--- config.mk ---
export PLATFORM = ihp-sg13g2
export DESIGN_NAME = alt_seq_detector_flat
export DESIGN_NICKNAME = d
export VERILOG_FILES = /design/src/rtl/alt_seq_if.sv /design/src/rtl/alt_seq_detector.sv /design/src/flat_wrapper.sv
export SDC_FILE = /design/constraint.sdc
export NUM_CORES = 1
export LEC_CHECK = 0
export BUFFER_PORTS_ARGS = -buffer_cell sg13g2_buf_2
export CAP_MARGIN = 40
export CORE_AREA = 20 20 83 86
export DETAILED_ROUTE_END_ITERATION = 6
export DIE_AREA = 0 0 103 106
export PLACE_DENSITY = 0.68
export SYNTH_ARGS = -nofsm -noshare
export SYNTH_HDL_FRONTEND = slang
export SYNTH_SLANG_ARGS = --single-unit
--- constraint.sdc ---
create_clock -name clk -period 1.1 [get_ports clk]
set_input_delay 0.055 -clock clk [delete_from_list [all_inputs] [get_ports clk]]
set_output_delay 0.055 -clock clk [all_outputs]
set_load 0.005 [all_outputs]
--- src/rtl/alt_seq_if.sv ---
// alt_seq_if: sample/mode inputs and detection/status outputs of the alternation monitor.
interface alt_seq_if #(
   parameter int ALT_LEN = 4,
   parameter int CNT_W   = 8
);
   localparam int RW = $clog2(ALT_LEN + 1);
   logic          en;
   logic          A;
   logic          overlap;
   logic          y;
   logic          stuck;
   logic [RW-1:0] run_len;
   logic [CNT_W-1:0] det_cnt;
   modport master (output en, A, overlap, input y, stuck, run_len, det_cnt);
   modport slave  (input en, A, overlap, output y, stuck, run_len, det_cnt);
endinterface

--- src/rtl/alt_seq_detector.sv ---
// alt_seq_detector: counts consecutive toggles of A, pulses y on ALT_LEN of them, flags a stuck line.
module alt_seq_detector #(
   parameter int ALT_LEN   = 4,
   parameter int STUCK_LEN = 3,
   parameter int CNT_W     = 8
) (
   input logic      clk,
   input logic      rst,
   alt_seq_if.slave bus
);
   localparam int RW = $clog2(ALT_LEN + 1);
   localparam int SW = $clog2(STUCK_LEN + 1);
   typedef enum logic [1:0] {IDLE, TRACK, HOLD} state_t;
   state_t           state;
   logic             prev;
   logic [RW-1:0]    run;
   logic [SW-1:0]    same;
   logic [CNT_W-1:0] det;
   logic             y;
   logic             stuck;
   logic             toggle;
   assign toggle = bus.A != prev;
   assign bus.y = y;
   assign bus.stuck = stuck;
   assign bus.run_len = run;
   assign bus.det_cnt = det;
   always_ff @(posedge clk or negedge rst)
      if (!rst) begin
         state <= IDLE;
         prev  <= 1'b0;
         run   <= '0;
         same  <= '0;
         y     <= 1'b0;
         stuck <= 1'b0;
         det   <= '0;
      end else if (!bus.en) begin
         y <= 1'b0;
      end else begin
         prev <= bus.A;
         y    <= 1'b0;
         if (state == IDLE) begin
            run   <= '0;
            same  <= SW'(1);
            state <= TRACK;
         end else if (state == HOLD) begin
            if (toggle) begin
               stuck <= 1'b0;
               run   <= RW'(1);
               same  <= SW'(1);
               state <= TRACK;
            end
         end else if (toggle) begin
            same <= SW'(1);
            if (int'(run) + 1 == ALT_LEN) begin
               y   <= 1'b1;
               det <= &det ? det : det + CNT_W'(1);
               run <= bus.overlap ? RW'(ALT_LEN - 1) : '0;
            end else begin
               run <= run + RW'(1);
            end
         end else begin
            run  <= '0;
            same <= same + SW'(1);
            if (int'(same) + 1 == STUCK_LEN) begin
               stuck <= 1'b1;
               state <= HOLD;
            end
         end
      end
endmodule

--- src/flat_wrapper.sv ---
// flat-port wrapper written by rule: the top's interface ports become plain ports
module alt_seq_detector_flat 
#(
   parameter int ALT_LEN   = 4,
   parameter int STUCK_LEN = 3,
   parameter int CNT_W     = 8
)
  (clk, rst, bus_en, bus_A, bus_overlap, bus_y, bus_stuck, bus_run_len, bus_det_cnt);
  alt_seq_if #(.ALT_LEN(ALT_LEN), .CNT_W(CNT_W)) bus_i ();
  input logic clk;
  input logic rst;
  input wire logic [$bits(bus_i.en)-1:0] bus_en;
  input wire logic [$bits(bus_i.A)-1:0] bus_A;
  input wire logic [$bits(bus_i.overlap)-1:0] bus_overlap;
  output wire logic [$bits(bus_i.y)-1:0] bus_y;
  output wire logic [$bits(bus_i.stuck)-1:0] bus_stuck;
  output wire logic [$bits(bus_i.run_len)-1:0] bus_run_len;
  output wire logic [$bits(bus_i.det_cnt)-1:0] bus_det_cnt;
  assign bus_i.en = bus_en;
  assign bus_i.A = bus_A;
  assign bus_i.overlap = bus_overlap;
  assign bus_y = bus_i.y;
  assign bus_stuck = bus_i.stuck;
  assign bus_run_len = bus_i.run_len;
  assign bus_det_cnt = bus_i.det_cnt;
  alt_seq_detector #(.ALT_LEN(ALT_LEN), .STUCK_LEN(STUCK_LEN), .CNT_W(CNT_W)) u_core (.clk(clk), .rst(rst), .bus(bus_i));
endmodule
--- ihp-sg13g2_excerpts/config.mk ---
# From ihp-sg13g2/config.mk (excerpt)
# The design's config.mk overrides what is set with ?=.
export DONT_USE_CELLS += \
sg13g2_lgcp_1 \
sg13g2_sighold \
sg13g2_slgcp_1 \
sg13g2_dfrbp_2
export MIN_ROUTING_LAYER    ?= Metal2
export MAX_ROUTING_LAYER    ?= Metal5
--- ihp-sg13g2_excerpts/tech.lef ---
# From ihp-sg13g2/lef/sg13g2_tech.lef (excerpt)
LAYER Metal1
  TYPE ROUTING ;
  DIRECTION HORIZONTAL ;
  PITCH 0.42 ;
  WIDTH 0.16 ;
END Metal1
LAYER Metal2
  TYPE ROUTING ;
  DIRECTION VERTICAL ;
  PITCH 0.48 ;
  WIDTH 0.20 ;
END Metal2
LAYER Metal3
  TYPE ROUTING ;
  DIRECTION HORIZONTAL ;
  PITCH 0.42 ;
  WIDTH 0.20 ;
END Metal3
LAYER Metal4
  TYPE ROUTING ;
  DIRECTION VERTICAL ;
  PITCH 0.48 ;
  WIDTH 0.20 ;
END Metal4
LAYER Metal5
  TYPE ROUTING ;
  DIRECTION HORIZONTAL ;
  PITCH 0.42 ;
  WIDTH 0.20 ;
END Metal5
# From ihp-sg13g2/lef/sg13g2_stdcell.lef (excerpt)
SITE CoreSite
  CLASS CORE ;
  SIZE 0.48 BY 3.78 ;
END CoreSite
--- ihp-sg13g2_excerpts/setRC.tcl ---
# From ihp-sg13g2/setRC.tcl (excerpt)
# kohm/um and pF/um, for estimates until the routed wires are extracted.
set_layer_rc -layer Metal2 -resistance 2.53519E-03 -capacitance 1.69121E-04
set_layer_rc -layer Metal3 -resistance 1.54329E-03 -capacitance 1.82832E-04
set_layer_rc -layer Metal4 -resistance 6.31424E-04 -capacitance 1.66454E-04
set_layer_rc -layer Metal5 -resistance 6.84051E-04 -capacitance 8.57431E-05
set_wire_rc -signal -resistance 2.07259E-03 -capacitance 1.73072E-04
set_wire_rc -clock -resistance 2.48603E-03 -capacitance 1.44812E-04
--- ihp-sg13g2_excerpts/cells.lib ---
/* Excerpt of the cell library that the flow read, with its values unchanged. Cells: for some kinds
   of gate, the type with the most total area after synthesis (run 1). It also covers part of the
   worst setup path after synthesis (run 1). Some of that path's arcs have their delay table, with
   only the index points near the path's slews and loads. Of an arc's conditions, only those that
   set its delay on the path are kept. Further tables are examples, with their first few index
   points only. Everything else is left out. */
/* ihp-sg13g2/lib/sg13g2_stdcell_typ_1p20V_25C.lib */
library (sg13g2_stdcell_typ_1p20V_25C) {
  delay_model : table_lookup;
  capacitive_load_unit (1,pf);
  leakage_power_unit : "1pW";
  time_unit : "1ns";
  voltage_unit : "1V";
  nom_temperature : 25;
  nom_voltage : 1.2;
  operating_conditions (sg13g2_stdcell_typ_1p20V_25C) {
    process : 1;
    temperature : 25;
    voltage : 1.2;
  }
  lu_table_template (TIMING_DELAY_7x7ds1) {
    variable_1 : input_net_transition;
    variable_2 : total_output_net_capacitance;
  }
  power_lut_template (passive_POWER_7x1ds1) {
    variable_1 : input_transition_time;
  }
  cell (sg13g2_a21oi_1) {
    area : 9.072;
    cell_leakage_power : 114.477;
    pin (Y) {
      direction : "output";
      function : "!((A1*A2)+B1)";
      max_capacitance : 0.3;
    }
    pin (A1) {
      direction : "input";
      capacitance : 0.00301392;
      rise_capacitance : 0.00298592;
      fall_capacitance : 0.00304192;
    }
    pin (A2) {
      direction : "input";
      capacitance : 0.00304949;
      rise_capacitance : 0.00309582;
      fall_capacitance : 0.00300316;
    }
    pin (B1) {
      direction : "input";
      capacitance : 0.00287829;
      rise_capacitance : 0.0029488;
      fall_capacitance : 0.00280779;
    }
  }
  cell (sg13g2_dfrbpq_1) {
    area : 48.9888;
    cell_leakage_power : 510.516;
    pin (Q) {
      direction : "output";
      function : "IQ";
      max_capacitance : 0.3;
      timing () {
        related_pin : "CLK";
        timing_sense : non_unate;
        timing_type : rising_edge;
        cell_fall (TIMING_DELAY_7x7ds1) {
          index_1 ("0.0186, 0.0966, 0.174");
          index_2 ("0.001, 0.0234, 0.039");
          values ( \
            "0.154285, 0.209118, 0.243731", \
            "0.191894, 0.246853, 0.281603", \
            "0.217177, 0.272107, 0.306819" \
          );
        }
      }
    }
    pin (CLK) {
      direction : "input";
      capacitance : 0.00276968;
      rise_capacitance : 0.00296935;
      fall_capacitance : 0.00253673;
      internal_power () {
        rise_power (passive_POWER_7x1ds1) {
          index_1 ("0.0186, 0.0966, 0.174");
          values ( \
            "0.0110468, 0.0106605, 0.0106869" \
          );
        }
      }
    }
    pin (D) {
      direction : "input";
      capacitance : 0.00141962;
      rise_capacitance : 0.00140953;
      fall_capacitance : 0.00142972;
    }
    pin (RESET_B) {
      direction : "input";
      capacitance : 0.00508666;
      rise_capacitance : 0.00509659;
      fall_capacitance : 0.00507838;
    }
    ff (IQ,IQN) {
      clear : "RESET_B'";
      clocked_on : "CLK";
      next_state : "D";
    }
  }
  cell (sg13g2_mux2_1) {
    area : 18.144;
    pin (X) {
      direction : "output";
      function : "(!S*A0)+(S*A1)";
      max_capacitance : 0.3;
      timing () {
        related_pin : "S";
        timing_sense : negative_unate;
        timing_type : combinational;
        when : "(A0 * !A1)";
        cell_rise (TIMING_DELAY_7x7ds1) {
          index_1 ("0.0186, 0.0966, 0.174");
          index_2 ("0.001, 0.0234");
          values ( \
            "0.115562, 0.184804", \
            "0.148863, 0.218209", \
            "0.169573, 0.238893" \
          );
        }
      }
    }
    pin (A0) {
      direction : "input";
      capacitance : 0.00278055;
      rise_capacitance : 0.00282301;
      fall_capacitance : 0.00273808;
    }
    pin (A1) {
      direction : "input";
      capacitance : 0.00288461;
      rise_capacitance : 0.0029269;
      fall_capacitance : 0.00284232;
    }
    pin (S) {
      direction : "input";
      capacitance : 0.00505031;
      rise_capacitance : 0.00509659;
      fall_capacitance : 0.00500403;
    }
  }
  cell (sg13g2_nand3_1) {
    area : 9.072;
    pin (Y) {
      direction : "output";
      function : "!(A*B*C)";
      max_capacitance : 0.3;
      timing () {
        related_pin : "C";
        timing_sense : negative_unate;
        timing_type : combinational;
        cell_fall (TIMING_DELAY_7x7ds1) {
          index_1 ("0.174, 0.3294");
          index_2 ("0.001, 0.0234");
          values ( \
            "0.099889, 0.250183", \
            "0.123249, 0.295429" \
          );
        }
      }
    }
    pin (A) {
      direction : "input";
      capacitance : 0.00287977;
      rise_capacitance : 0.00291574;
      fall_capacitance : 0.0028438;
    }
    pin (B) {
      direction : "input";
      capacitance : 0.00300949;
      rise_capacitance : 0.00311491;
      fall_capacitance : 0.00290407;
    }
    pin (C) {
      direction : "input";
      capacitance : 0.00297917;
      rise_capacitance : 0.00310025;
      fall_capacitance : 0.00285809;
    }
  }
  cell (sg13g2_nor4_2) {
    area : 21.7728;
    pin (Y) {
      direction : "output";
      function : "!(A+B+C+D)";
      max_capacitance : 0.6;
      timing () {
        related_pin : "A";
        timing_sense : negative_unate;
        timing_type : combinational;
        cell_rise (TIMING_DELAY_7x7ds1) {
          index_1 ("0.0186, 0.0966, 0.174");
          index_2 ("0.001, 0.0468");
          values ( \
            "0.111204, 0.386114", \
            "0.13666, 0.41212", \
            "0.153314, 0.431654" \
          );
        }
      }
    }
    pin (A) {
      direction : "input";
      capacitance : 0.00575888;
      rise_capacitance : 0.00569235;
      fall_capacitance : 0.0058254;
    }
    pin (B) {
      direction : "input";
      capacitance : 0.00571716;
      rise_capacitance : 0.00569981;
      fall_capacitance : 0.0057345;
    }
    pin (C) {
      direction : "input";
      capacitance : 0.00567206;
      rise_capacitance : 0.00570015;
      fall_capacitance : 0.00564397;
    }
    pin (D) {
      direction : "input";
      capacitance : 0.00553397;
      rise_capacitance : 0.00571868;
      fall_capacitance : 0.00534926;
    }
  }
  cell (sg13g2_o21ai_1) {
    area : 9.072;
    cell_leakage_power : 126.64;
    pin (Y) {
      direction : "output";
      function : "!((A1+A2)*B1)";
      max_capacitance : 0.3;
    }
    pin (A1) {
      direction : "input";
      capacitance : 0.00337155;
      rise_capacitance : 0.00346418;
      fall_capacitance : 0.00327892;
    }
    pin (A2) {
      direction : "input";
      capacitance : 0.0033406;
      rise_capacitance : 0.00352754;
      fall_capacitance : 0.00315366;
    }
    pin (B1) {
      direction : "input";
      capacitance : 0.00320963;
      rise_capacitance : 0.00329962;
      fall_capacitance : 0.00311964;
    }
  }
  cell (sg13g2_xnor2_1) {
    area : 14.5152;
    pin (Y) {
      direction : "output";
      function : "!(A^B)";
      max_capacitance : 0.3;
      timing () {
        related_pin : "B";
        timing_sense : positive_unate;
        timing_type : combinational;
        when : "A";
        cell_fall (TIMING_DELAY_7x7ds1) {
          index_1 ("0.0186, 0.0966, 0.174");
          index_2 ("0.0234, 0.039, 0.0648");
          values ( \
            "0.16319, 0.226812, 0.332832", \
            "0.197621, 0.261463, 0.36738", \
            "0.219568, 0.283388, 0.389361" \
          );
        }
      }
    }
    pin (A) {
      direction : "input";
      capacitance : 0.00562179;
      rise_capacitance : 0.00565498;
      fall_capacitance : 0.0055886;
    }
    pin (B) {
      direction : "input";
      capacitance : 0.00508831;
      rise_capacitance : 0.00510961;
      fall_capacitance : 0.00506701;
    }
  }
}
# ---- The excerpt's cells in the synthesized netlist (run 1)
# lib_cell n area_um2
set synth_cell_usage {}
lappend synth_cell_usage {dfrbpq_1 18 881.8}
lappend synth_cell_usage {a21oi_1 7 63.5}
lappend synth_cell_usage {o21ai_1 7 63.5}
lappend synth_cell_usage {xnor2_1 4 58.1}
lappend synth_cell_usage {mux2_1 3 54.4}
lappend synth_cell_usage {nand3_1 4 36.3}
lappend synth_cell_usage {nor4_2 1 21.8}
lappend synth_cell_usage {{types not in the excerpt (18)} 44 431.8}
lappend synth_cell_usage {{all cells} 88 1611.1}

# ---- Slew, load and delay along the worst setup path after synthesis (run 1)
# Ideal clock, no wire load.
dict set report synth_launch {
  path_kind {reg2reg}
  launch_clock_arrival_ns 0.0000
}
# lib_cell arc edge_in_out input_transition_ns load_cap_pF arc_delay_ns out_arrival_ns
set synth_path_arcs {}
lappend synth_path_arcs {dfrbpq_1 {CLK to Q} {rise to fall} 0.0000 0.0129 0.1743 0.1743}
lappend synth_path_arcs {xnor2_1 {B to Y} {fall to fall} 0.0485 0.0254 0.1846 0.3589}
lappend synth_path_arcs {nor4_2 {A to Y} {fall to rise} 0.1631 0.0170 0.2478 0.6067}
lappend synth_path_arcs {nand3_1 {C to Y} {rise to fall} 0.2102 0.0050 0.1331 0.7398}
lappend synth_path_arcs {mux2_1 {S to X} {fall to rise} 0.0813 0.0014 0.1436 0.8834}
dict set report synth_path_end {
  arrival_time_ns 0.8834
  required_time_ns 0.9814
  setup_slack_ns 0.0980
}

==> impl_metrics.csv, run 1 <==
group,metric,value,unit
placed_design,port_buffers,17,
pwr,power,1.66,mW
clock_network,cts_buffers,5,
setup_path,start_kind,"register",
setup_path,cp.buffers_inverters,1,
min_path,min_path_type,"in -> async",
setup_path,reg2reg_slack,0.08,ns
timing,relSlewSlack,90.6,%
die,start_util,42.7,%
outcome,status,"finished clean",
setup_path,r2r-end,"u_core.bus.det_cnt[2]$_DFFE_PN0P_",
finish,diodes,0,
synth,synth_warnings,1,
die,core,3770,um^2
pwr,seqPwrFrac,65.5,%
global_route,grt_remaining_overflow,0,
die,tapCellCount,0,
setup_path,crit_required,1.17,ns
pwr,p_per_area,870,nW/um^2
clock_network,cts_tree,"done",
synth,synth_area,1610,um^2
finish,layout_commonest_cell,"buf_2",
pwr,power.switching,0.371,mW
finish,fin_nets,129,
pwr,peakVddDrop,6.35,mV
clock_network,root_buffer,"buf_2",
setup_path,r2r_cells,5,
detailed_routing,num_vias,719,
synth,netlist_instances,88,
finish,area_growth,18.2,%
timing,finalSetupViolations,0,
detailed_routing,first_iter_violations,43,
timing,drv_fanout,0,
setup_path,slowest_delay,0.20,ns
finish,final_cells,124,
pwr,combPwrFrac,20.0,%
placed_design,dp_cells,113,
timing,fin_skew,0.0115,ns
synth,ys_ff_latch,18,
timing,finalHoldViolCount,0,
detailed_routing,route.metal3.wl,1320,um
setup_path,slowest_stage,"dfrbpq_1",
global_route,antenna_found_initial,0,
finish,layout_common_cells,"22 x buf_2, 16 x dfrbpq_1, 13 x buf_1",
clock_network,clock-sinks,18,
detailed_routing,drtPass1Iterations,4,
setup_path,endpoint_kind,"register",
die,die_area,10900,um^2
clock_network,clk_pin_slew,0.06,ns
detailed_routing,wl,2820,um
detailed_routing,metal2Wirelength,1450,um
timing,fmax,984,MHz
global_route,grtUsageTotal,4.09,%
clock_network,htreeDepth,2,
die,rows,16,
clock_network,clockBufferDepth,2,
flow_run,maxCapViolCount,0,
setup_path,cp.arrival,1.09,ns
clock_network,insertion_delay,0.19,ns
placed_design,gp_congestion,0.494,
global_route,grt_pass1_vias,722,
timing,drv_slew,0,
timing,post-route-period-util,92.4,%
detailed_routing,wl_metal4,42,um
synth,synth_cell_types,25,
finish,nFillCells,238,
timing,tightest_slew,0.236,ns
die,dieHeight,106,um
setup_path,criticalPathCategory,"reg -> reg",
detailed_routing,drc,0,
synth,ys_seq_area_share,54.7,%
finish,layout-drive-gt1-share,21.8,%
detailed_routing,viasPerCell,5.80,
die,ios,18,
detailed_routing,ant_nets,0,
timing,period_minus_slack,1.02,ns
setup_path,startpoint,"u_core.bus.run_len[2]$_DFFE_PN0P_",
pwr,p_leak,123,nW
placed_design,dp_hpwl,2090,um
setup_path,cp_max_fo,4,
setup_path,r2r-start,"u_core.bus.run_len[2]$_DFFE_PN0P_",
synth,syn-num-nets,93,
clock_network,postCtsHoldBufs,0,
setup_path,path_cells,"nand3b_1, nor3_2, buf_1, nand4_1, xnor2_1",
synth,post_synth.cell_area_avg,18.3,um^2
pwr,intPower,1.29,mW
setup_path,cpLargestDelayFamily,"simple AND/OR/NAND/NOR gates",
pwr,switching_share,22.4,%
timing,rsz0062_at_grt,"false",
die,die_w,103,um
detailed_routing,avgRoutedWirePerCell,22.8,um
timing,finalSetupTns,0,ns
global_route,grt_pass1_wl,4620,um
global_route,grt_max_degree,9,
pwr,clock_power_share,14.6,%
-- registers in the layout, summed over array words and instances, names as in the netlist --
register / count
u_core.prev: 1
u_core.state: 2
u_core.same: 2
u_core.bus.det_cnt: 8
u_core.bus.y: 1
u_core.bus.run_len: 3
u_core.bus.stuck: 1
-- metal layers --
metal	part of all wire, %	track usage [%]	up-vias
Metal2	52	10.7	312
Metal1	-	-	397
Metal4	1.5	0	0
Metal3	47	6.35	10
Metal5	0	0	-
-- per-stage QoR --
step                utilization, %  instance area [um^2]  hold WS (ns)  setup WS (ns)
finish                        50.5                  1910        0.0829         0.0840
global route                  50.5                  1910        0.0536         0.0134
CTS                           49.6                  1870        0.0724         0.0468
detailed placement            48.1                  1820         0.279         0.0696
global placement              48.1                  1820         0.280          0.110
floorplan                        -                  1610         0.138         0.0980
-- power groups by stage --
stage          Sequential (mW)  Clock, mW  Combinational (mW)
2_1_floorplan             1.12          0               0.165
3_3_place_gp              1.10          0               0.325
3_5_place_dp              1.10          0               0.331
4_1_cts                   1.09      0.249               0.334
5_1_grt                   1.10      0.278               0.375
6_report                  1.09      0.242               0.331
-- cells by family (layout without fill, tap and decap cells) --
group	Yosys count	count (layout)	share of synthesized area (%)
compound gates	17	17	10.2
xor+xnor	5	5	4.50
buf+inv	4	40	1.91
flops	18	18	54.7
mux	4	4	4.62
simple gates	40	40	24.0
-- cells in the mapped netlist --
library cell  count  share of area [%]
dfrbpq_1         18                 55
nor2_1            8                3.6
a21oi_1           7                3.9
o21ai_1           7                3.9
nand2_1           6                2.7
nand4_1           5                3.4
nand2b_1          4                2.3
nand3_1           4                2.3
xnor2_1           4                3.6
and2_1            3                1.7
inv_1             3                1.0
mux2_1            3                3.4
and3_1            2                1.6
nand3b_1          2                1.6
nor2b_1           2                1.1
a21o_1            1               0.79
a221oi_1          1               0.90
a22oi_1           1               0.67
and4_1            1               0.90
buf_4             1               0.90
mux2_2            1                1.2
nor3_2            1                1.0
nor4_2            1                1.4
or2_1             1               0.56
xor2_1            1               0.90
-- worst max path at each step --
stage,slack [ns],depth (start not counted),to
floorplan,0.1,4,u_core.bus.det_cnt[6]$_DFFE_PN0P_
global placement,0.11,4,u_core.bus.det_cnt[6]$_DFFE_PN0P_
detailed placement,0.07,4,u_core.bus.det_cnt[6]$_DFFE_PN0P_
CTS,0.05,4,u_core.bus.det_cnt[6]$_DFFE_PN0P_
global route,0.01,4,u_core.bus.det_cnt[3]$_DFFE_PN0P_
finish,0.08,5,u_core.bus.det_cnt[2]$_DFFE_PN0P_
-- final cells by class --
cell class | count | area (um^2) | area share [%]
Clock buffer | 5 | 45.4 | 2.38
Clock inverter | 2 | 10.9 | 0.571
Inverter | 3 | 16.3 | 0.857
Multi-Input combinational cell | 66 | 699 | 36.7
Sequential cell | 18 | 885 | 46.5
Timing Repair Buffer | 30 | 249 | 13.0
-- what timing repair did --
item / CTS / global route
resized for setup: 0 / 2
setup buffers: 0 / 4
setup endpoints to repair: 0 / 2
Note: power is estimated with default switching activity, not from simulation.
==> inputs of run 2 (changes only) <==
--- a/config.mk
+++ b/config.mk
@@ -8,8 +8,10 @@
 export BUFFER_PORTS_ARGS = -buffer_cell sg13g2_buf_2
 export CAP_MARGIN = 40
+export CELL_PAD_IN_SITES_DETAIL_PLACEMENT = 1
+export CELL_PAD_IN_SITES_GLOBAL_PLACEMENT = 1
 export CORE_AREA = 20 20 83 86
 export DETAILED_ROUTE_END_ITERATION = 6
 export DIE_AREA = 0 0 103 106
-export PLACE_DENSITY = 0.68
+export PLACE_DENSITY = 0.81
 export SYNTH_ARGS = -nofsm -noshare
 export SYNTH_HDL_FRONTEND = slang
==> constraint.sdc (replaced) <==
create_clock -name clk -period 1.1 [get_ports clk]
set_input_delay 0.055 -clock clk [delete_from_list [all_inputs] [get_ports clk]]
set_output_delay 0.055 -clock clk [all_outputs]
set_load 0.05 [all_outputs]
==> run 2 against run 1 <==
Compared with the run above:
- the run now ends with negative setup slack unresolved
- non-clock buffer count rose by 1
- clock skew about the same
- utilization is 0.58 points higher
- sequential cell count unchanged
- count of clock-buffer cells in the layout up 1
- first-iteration DRC count rose by 67%
- sequential power is 4% higher
- combinational power grew 30%
- clock power is 7% higher
- global-route usage up 0.11 points
- critical endpoint is now u_core.bus.det_cnt[5]$_DFFE_PN0P_
- register-to-register slack worse by 0.097 ns
==> impl_metrics.csv, run 2 (synthesis results as in run 1) <==
group,metric,value,unit
finish,diodes,0,
min_path,min_path_type,"in -> reg",
timing,rsz0062_at_grt,"true",
clock_network,cts_tree,"done",
global_route,grtUsageTotal,4.20,%
setup_path,critPathCapture,"u_core.bus.det_cnt[5]$_DFFE_PN0P_",
flow_run,maxCapViolCount,0,
detailed_routing,first_iter_violations,72,
finish,layout_common_cells,"22 x buf_2, 15 x buf_1, 12 x dfrbpq_1",
finish,area_growth,19.6,%
die,dieHeight,106,um
finish,layout-drive-gt1-share,24.6,%
finish,stdcell_area,1930,um^2
setup_path,cp_max_fo,5,
timing,period_minus_slack,1.11,ns
die,ios,18,
global_route,grt_remaining_overflow,0,
outcome,violations,"negative setup slack",
die,die_area,10900,um^2
finish,fin_nets,130,
timing,fin_ws,-0.0128,ns
detailed_routing,metal2Wirelength,1810,um
setup_path,endpoint_kind,"register",
global_route,grt_pass1_wl,5010,um
timing,relSlewSlack,91.0,%
detailed_routing,drtPass1Iterations,4,
clock_network,clock-sinks,18,
timing,tightest_slew,0.225,ns
timing,drv_slew,0,
pwr,peakVddDrop,4.52,mV
setup_path,crit_required,1.18,ns
detailed_routing,ant_nets,0,
placed_design,place_area,1810,um^2
die,tapCellCount,0,
setup_path,r2r_cells,5,
placed_design,gp_congestion,0.502,
finish,largest_reg_flops,8,
clock_network,clk_pin_slew,0.07,ns
setup_path,cp.arrival,1.19,ns
setup_path,reg2reg_slack,-0.01,ns
timing,post-route-period-util,101,%
clock_network,clockBufferDepth,2,
placed_design,port_buffers,17,
pwr,p_per_area,945,nW/um^2
placed_design,dp_hpwl,2380,um
clock_network,htreeDepth,2,
detailed_routing,avgRoutedWirePerCell,25.2,um
die,rows,16,
pwr,p_leak,112,nW
global_route,antenna_found_initial,0,
die,start_util,42.7,%
clock_network,root_buffer,"buf_2",
global_route,grt_max_degree,9,
detailed_routing,wl,3180,um
timing,drv_fanout,0,
timing,finalHoldViolCount,0,
setup_path,r2r-end,"u_core.bus.det_cnt[5]$_DFFE_PN0P_",
setup_path,start_kind,"register",
setup_path,startpoint,"u_core.bus.det_cnt[1]$_DFFE_PN0P_",
clock_network,cts_buffers,5,
setup_path,r2r-start,"u_core.bus.det_cnt[1]$_DFFE_PN0P_",
outcome,status,"finished, violations left",
die,die_w,103,um
placed_design,dp_slack,0.0412,ns
timing,finalSetupViolations,1,
die,core,3770,um^2
timing,fin_skew,0.0115,ns
finish,nFillCells,263,
detailed_routing,viasPerCell,6.13,
detailed_routing,num_vias,772,
timing,fmax,899,MHz
clock_network,insertion_delay,0.19,ns
detailed_routing,drc,0,
detailed_routing,wl_metal4,20,um
detailed_routing,route.metal3.wl,1350,um
global_route,grt_pass1_vias,784,
finish,layout_commonest_cell,"buf_2",
setup_path,criticalPathCategory,"reg -> reg",
run 2: cell types whose count changed in the layout (fill, tap and decap cells not counted):
cell | before | now
dfrbpq_2 | 2 | 6
dfrbpq_1 | 16 | 12
buf_1 | 13 | 15
run 2: worst min path at each step:
stage	cells past startpoint	endpoint	slack, ns	startpoint
6_report	2	u_core.prev$_DFFE_PN0P_	0.08	bus_A
5_1_grt	2	u_core.prev$_DFFE_PN0P_	0.06	bus_A
4_1_cts	2	u_core.prev$_DFFE_PN0P_	0.08	bus_A
3_5_place_dp	3	u_core.bus.run_len[0]$_DFFE_PN0P_	0.28	bus_overlap
3_3_place_gp	2	u_core.prev$_DFFE_PN0P_	0.28	bus_A
2_1_floorplan	1	u_core.bus.run_len[0]$_DFFE_PN0P_	0.14	bus_en
run 2: repair_timing:
| action | CTS | global route |
|---|---|---|
| setup endpoints to repair | 0 | 4 |
| hold buffers | 0 | 0 |
| hold endpoints to repair | 0 | 0 |
| gates resized for setup | 0 | 0 |
| setup buffers | 0 | 8 |
run 2: critical path, stage by stage (launching register included):
cell and delay [ns]:
dfrbpq_2 0.23, nand4_1 0.19, nor4_2 0.25, buf_1 0.14, and4_1 0.17, nor2_1 0.04
run 2: cell type report:
class                           instances  area [um^2]  area share [%]
Clock buffer                            6         52.6            2.73
Clock inverter                          2         10.9           0.565
Inverter                                3         16.3           0.847
Multi-Input combinational cell         66          699            36.3
Sequential cell                        18          893            46.3
Timing Repair Buffer                   31          256            13.3
run 2: per-stage QoR:
step / utilization, % / power, mW / TNS, ns / cells / hold WS (ns)
after floorplan: - / 1.42 / 0 / 88 / 0.138
after global placement: 47.8 / 1.54 / 0 / 110 / 0.277
after detailed placement: 47.8 / 1.56 / 0 / 110 / 0.281
after CTS: 49.5 / 1.81 / 0 / 118 / 0.0757
after global routing: 51.1 / 1.91 / -0.218 / 126 / 0.0561
final: 51.1 / 1.82 / -0.0128 / 126 / 0.0836
run 2: report_power, final:
part / internal [mW] / switching, mW
Sequential: 1.05 / 0.0823
Combinational: 0.156 / 0.274
Clock: 0.106 / 0.152
run 2: per-layer routing:
layer / track usage (%) / share of wire [%]
Metal4: 0 / 0.63
Metal2: 11.5 / 57
Metal5: 0 / 0
Metal3: 6.09 / 42
==> inputs of run 3 (changes only) <==
CORE_AREA = not set   (was 20 20 83 86)
CORE_MARGIN = 20   (was not set)
CORE_UTILIZATION = 39   (was not set)
DIE_AREA = not set   (was 0 0 103 106)
MAX_ROUTING_LAYER = Metal4   (was not set)
PLACE_DENSITY = 0.8   (was 0.81)
clock period = 0.9 ns   (was 1.1 ns; I/O delays follow)
==> run 3 against run 2 <==
Compared with the run above:
- the flow still finishes with violations (negative setup slack)
- sequential share of layout area is 3.6 points lower
- routed wire length is 11% higher
- global-route usage is 2.5 points higher
- first-iteration DRC count is 39% lower
- final area is 9.7% higher
- total power is 27% higher
- hold slack worse by 0.013 ns
- register-to-register slack worse by 0.12 ns
- critical path type unchanged
==> impl_metrics.csv, run 3 (synthesis results as in run 1) <==
group,metric,value,unit
outcome,status,"finished, violations left",
outcome,violations,"negative setup slack",
pwr,clock_power_share,14.0,%
clock_network,clk_pin_slew,0.07,ns
finish,post-route-util,54.7,%
placed_design,dp_hpwl,2570,um
die,dieHeight,104,um
clock_network,clock-sinks,18,
die,rows,16,
die,die_area,10900,um^2
pwr,power,2.32,mW
detailed_routing,drtPass1Iterations,4,
global_route,grt_pass1_wl,5590,um
die,die_w,104,um
placed_design,port_buffers,17,
finish,area_growth,31.2,%
flow_run,maxCapViolCount,0,
die,tapCellCount,0,
finish,seq_area,904,um^2
setup_path,criticalPathCategory,"reg -> reg",
pwr,p_per_area,1100,nW/um^2
timing,finalHoldViolCount,0,
die,start_util,41.7,%
pwr,combPwrFrac,28.1,%
die,ios,18,
clock_network,cts_buffers,5,
timing,drv_fanout,0,
detailed_routing,ant_nets,0,
timing,finalSetupTns,-1.04,ns
detailed_routing,num_vias,827,
global_route,antenna_found_initial,0,
setup_path,r2r_cells,5,
setup_path,cp_max_fo,3,
finish,diodes,0,
detailed_routing,drc,0,
setup_path,crit_required,0.99,ns
global_route,grt_pass1_vias,884,
detailed_routing,viasPerCell,5.91,
pwr,intPower,1.65,mW
pwr,peakVddDrop,8.71,mV
timing,fin_skew,0.0114,ns
finish,fin_nets,144,
min_path,hold_depth,3,
clock_network,clockBufferDepth,2,
timing,fin_ws,-0.136,ns
min_path,min_path_type,"in -> reg",
placed_design,gp_congestion,0.581,
clock_network,cts_tree,"done",
finish,nFillCells,271,
setup_path,start_kind,"register",
clock_network,htreeDepth,2,
clock_network,insertion_delay,0.20,ns
timing,tightest_slew,0.256,ns
finish,multi_input_area,731,um^2
timing,post-route-period-util,115,%
timing,rsz0062_at_grt,"true",
timing,fmax,965,MHz
finish,layout_commonest_cell,"buf_2",
global_route,grtUsageTotal,6.71,%
pwr,seqPwrFrac,57.9,%
finish,layout_common_cells,"31 x buf_2, 18 x buf_1, 12 x dfrbpq_2",
finish,largest_reg_flops,8,
clock_network,root_buffer,"buf_2",
timing,relSlewSlack,89.8,%
pwr,switching_share,28.7,%
placed_design,dp_slack,-0.0992,ns
pwr,power.switching,0.665,mW
finish,layout-drive-gt1-share,38.6,%
global_route,grt_remaining_overflow,0,
global_route,grt_max_degree,9,
detailed_routing,first_iter_violations,44,
detailed_routing,avgRoutedWirePerCell,25.2,um
die,core,3860,um^2
setup_path,endpoint_kind,"register",
detailed_routing,wl,3530,um
timing,drv_slew,0,
pwr,p_leak,105,nW
timing,finalSetupViolations,14,
timing,period_minus_slack,1.04,ns
setup_path,cp.arrival,1.12,ns
## run 3: cell count changes in the layout (fill, tap and decap cells not counted), moves of 3 or more
cell,delta
buf_2,+9
a21oi_2,+4
dfrbpq_2,+6
a21oi_1,-4
buf_1,+3
dfrbpq_1,-6
## run 3: path summary, 6_finish.rpt
kind	slack (ns)	start	end
min reg2reg	0.32	u_core.bus.det_cnt[7]$_DFFE_PN0P_	u_core.bus.det_cnt[7]$_DFFE_PN0P_
max reg2reg	-0.14	u_core.prev$_DFFE_PN0P_	u_core.bus.det_cnt[4]$_DFFE_PN0P_
min in group asynchronous	0.39	rst	u_core.bus.det_cnt[5]$_DFFE_PN0P_
min	0.07	bus_overlap	u_core.bus.run_len[0]$_DFFE_PN0P_
max in group asynchronous	0.19	rst	u_core.same[0]$_DFFE_PN0P_
max	-0.14	u_core.prev$_DFFE_PN0P_	u_core.bus.det_cnt[4]$_DFFE_PN0P_
## run 3: routing by layer
layer,GRT usage [%],wire (um),vias to the layer above
Metal4,0,34,0
Metal2,12.8,2100,387
Metal3,7.20,1400,12
Metal1,-,-,428
Metal5,-,0,-
## run 3: cell type report
type                    count  share of cell area [%]
flip-flops and latches     18                    42.7
clock inverters             2                   0.515
multi-input cells          66                    34.6
repair buffers             45                    18.9
clock buffers               6                    2.49
inverters                   3                   0.773
## run 3: worst max-delay path, stage by stage (launching register included)
cell and delay, ns:
dfrbpq_2 0.20, xnor2_1 0.15, buf_2 0.11, nor4_2 0.14
buf_2 0.14, mux2_2 0.17
## run 3: through the flow
step	cells	hold slack, ns	instance area (um^2)
finish	140	0.0709	2110
global route	140	0.0754	2110
floorplan	88	0.128	1630
global placement	124	0.236	1920
CTS	136	0.0187	2020
detailed placement	124	0.235	1920
## run 3: what timing repair did
item / 4_1_cts / 5_1_grt
setup endpoints to repair: 15 / 15
setup buffers: 5 / 3
hold buffers: 0 / 1
hold endpoints to repair: 0 / 2
gates resized for setup: 4 / 14
pin swaps: 6 / 9
## run 3: power by group through the flow
stage | Clock (mW) | Sequential [mW] | Combinational, mW
2_1_floorplan | 0 | 1.54 | 0.201
3_3_place_gp | 0 | 1.35 | 0.574
3_5_place_dp | 0 | 1.36 | 0.591
4_1_cts | 0.329 | 1.34 | 0.607
5_1_grt | 0.372 | 1.35 | 0.714
6_report | 0.325 | 1.34 | 0.651
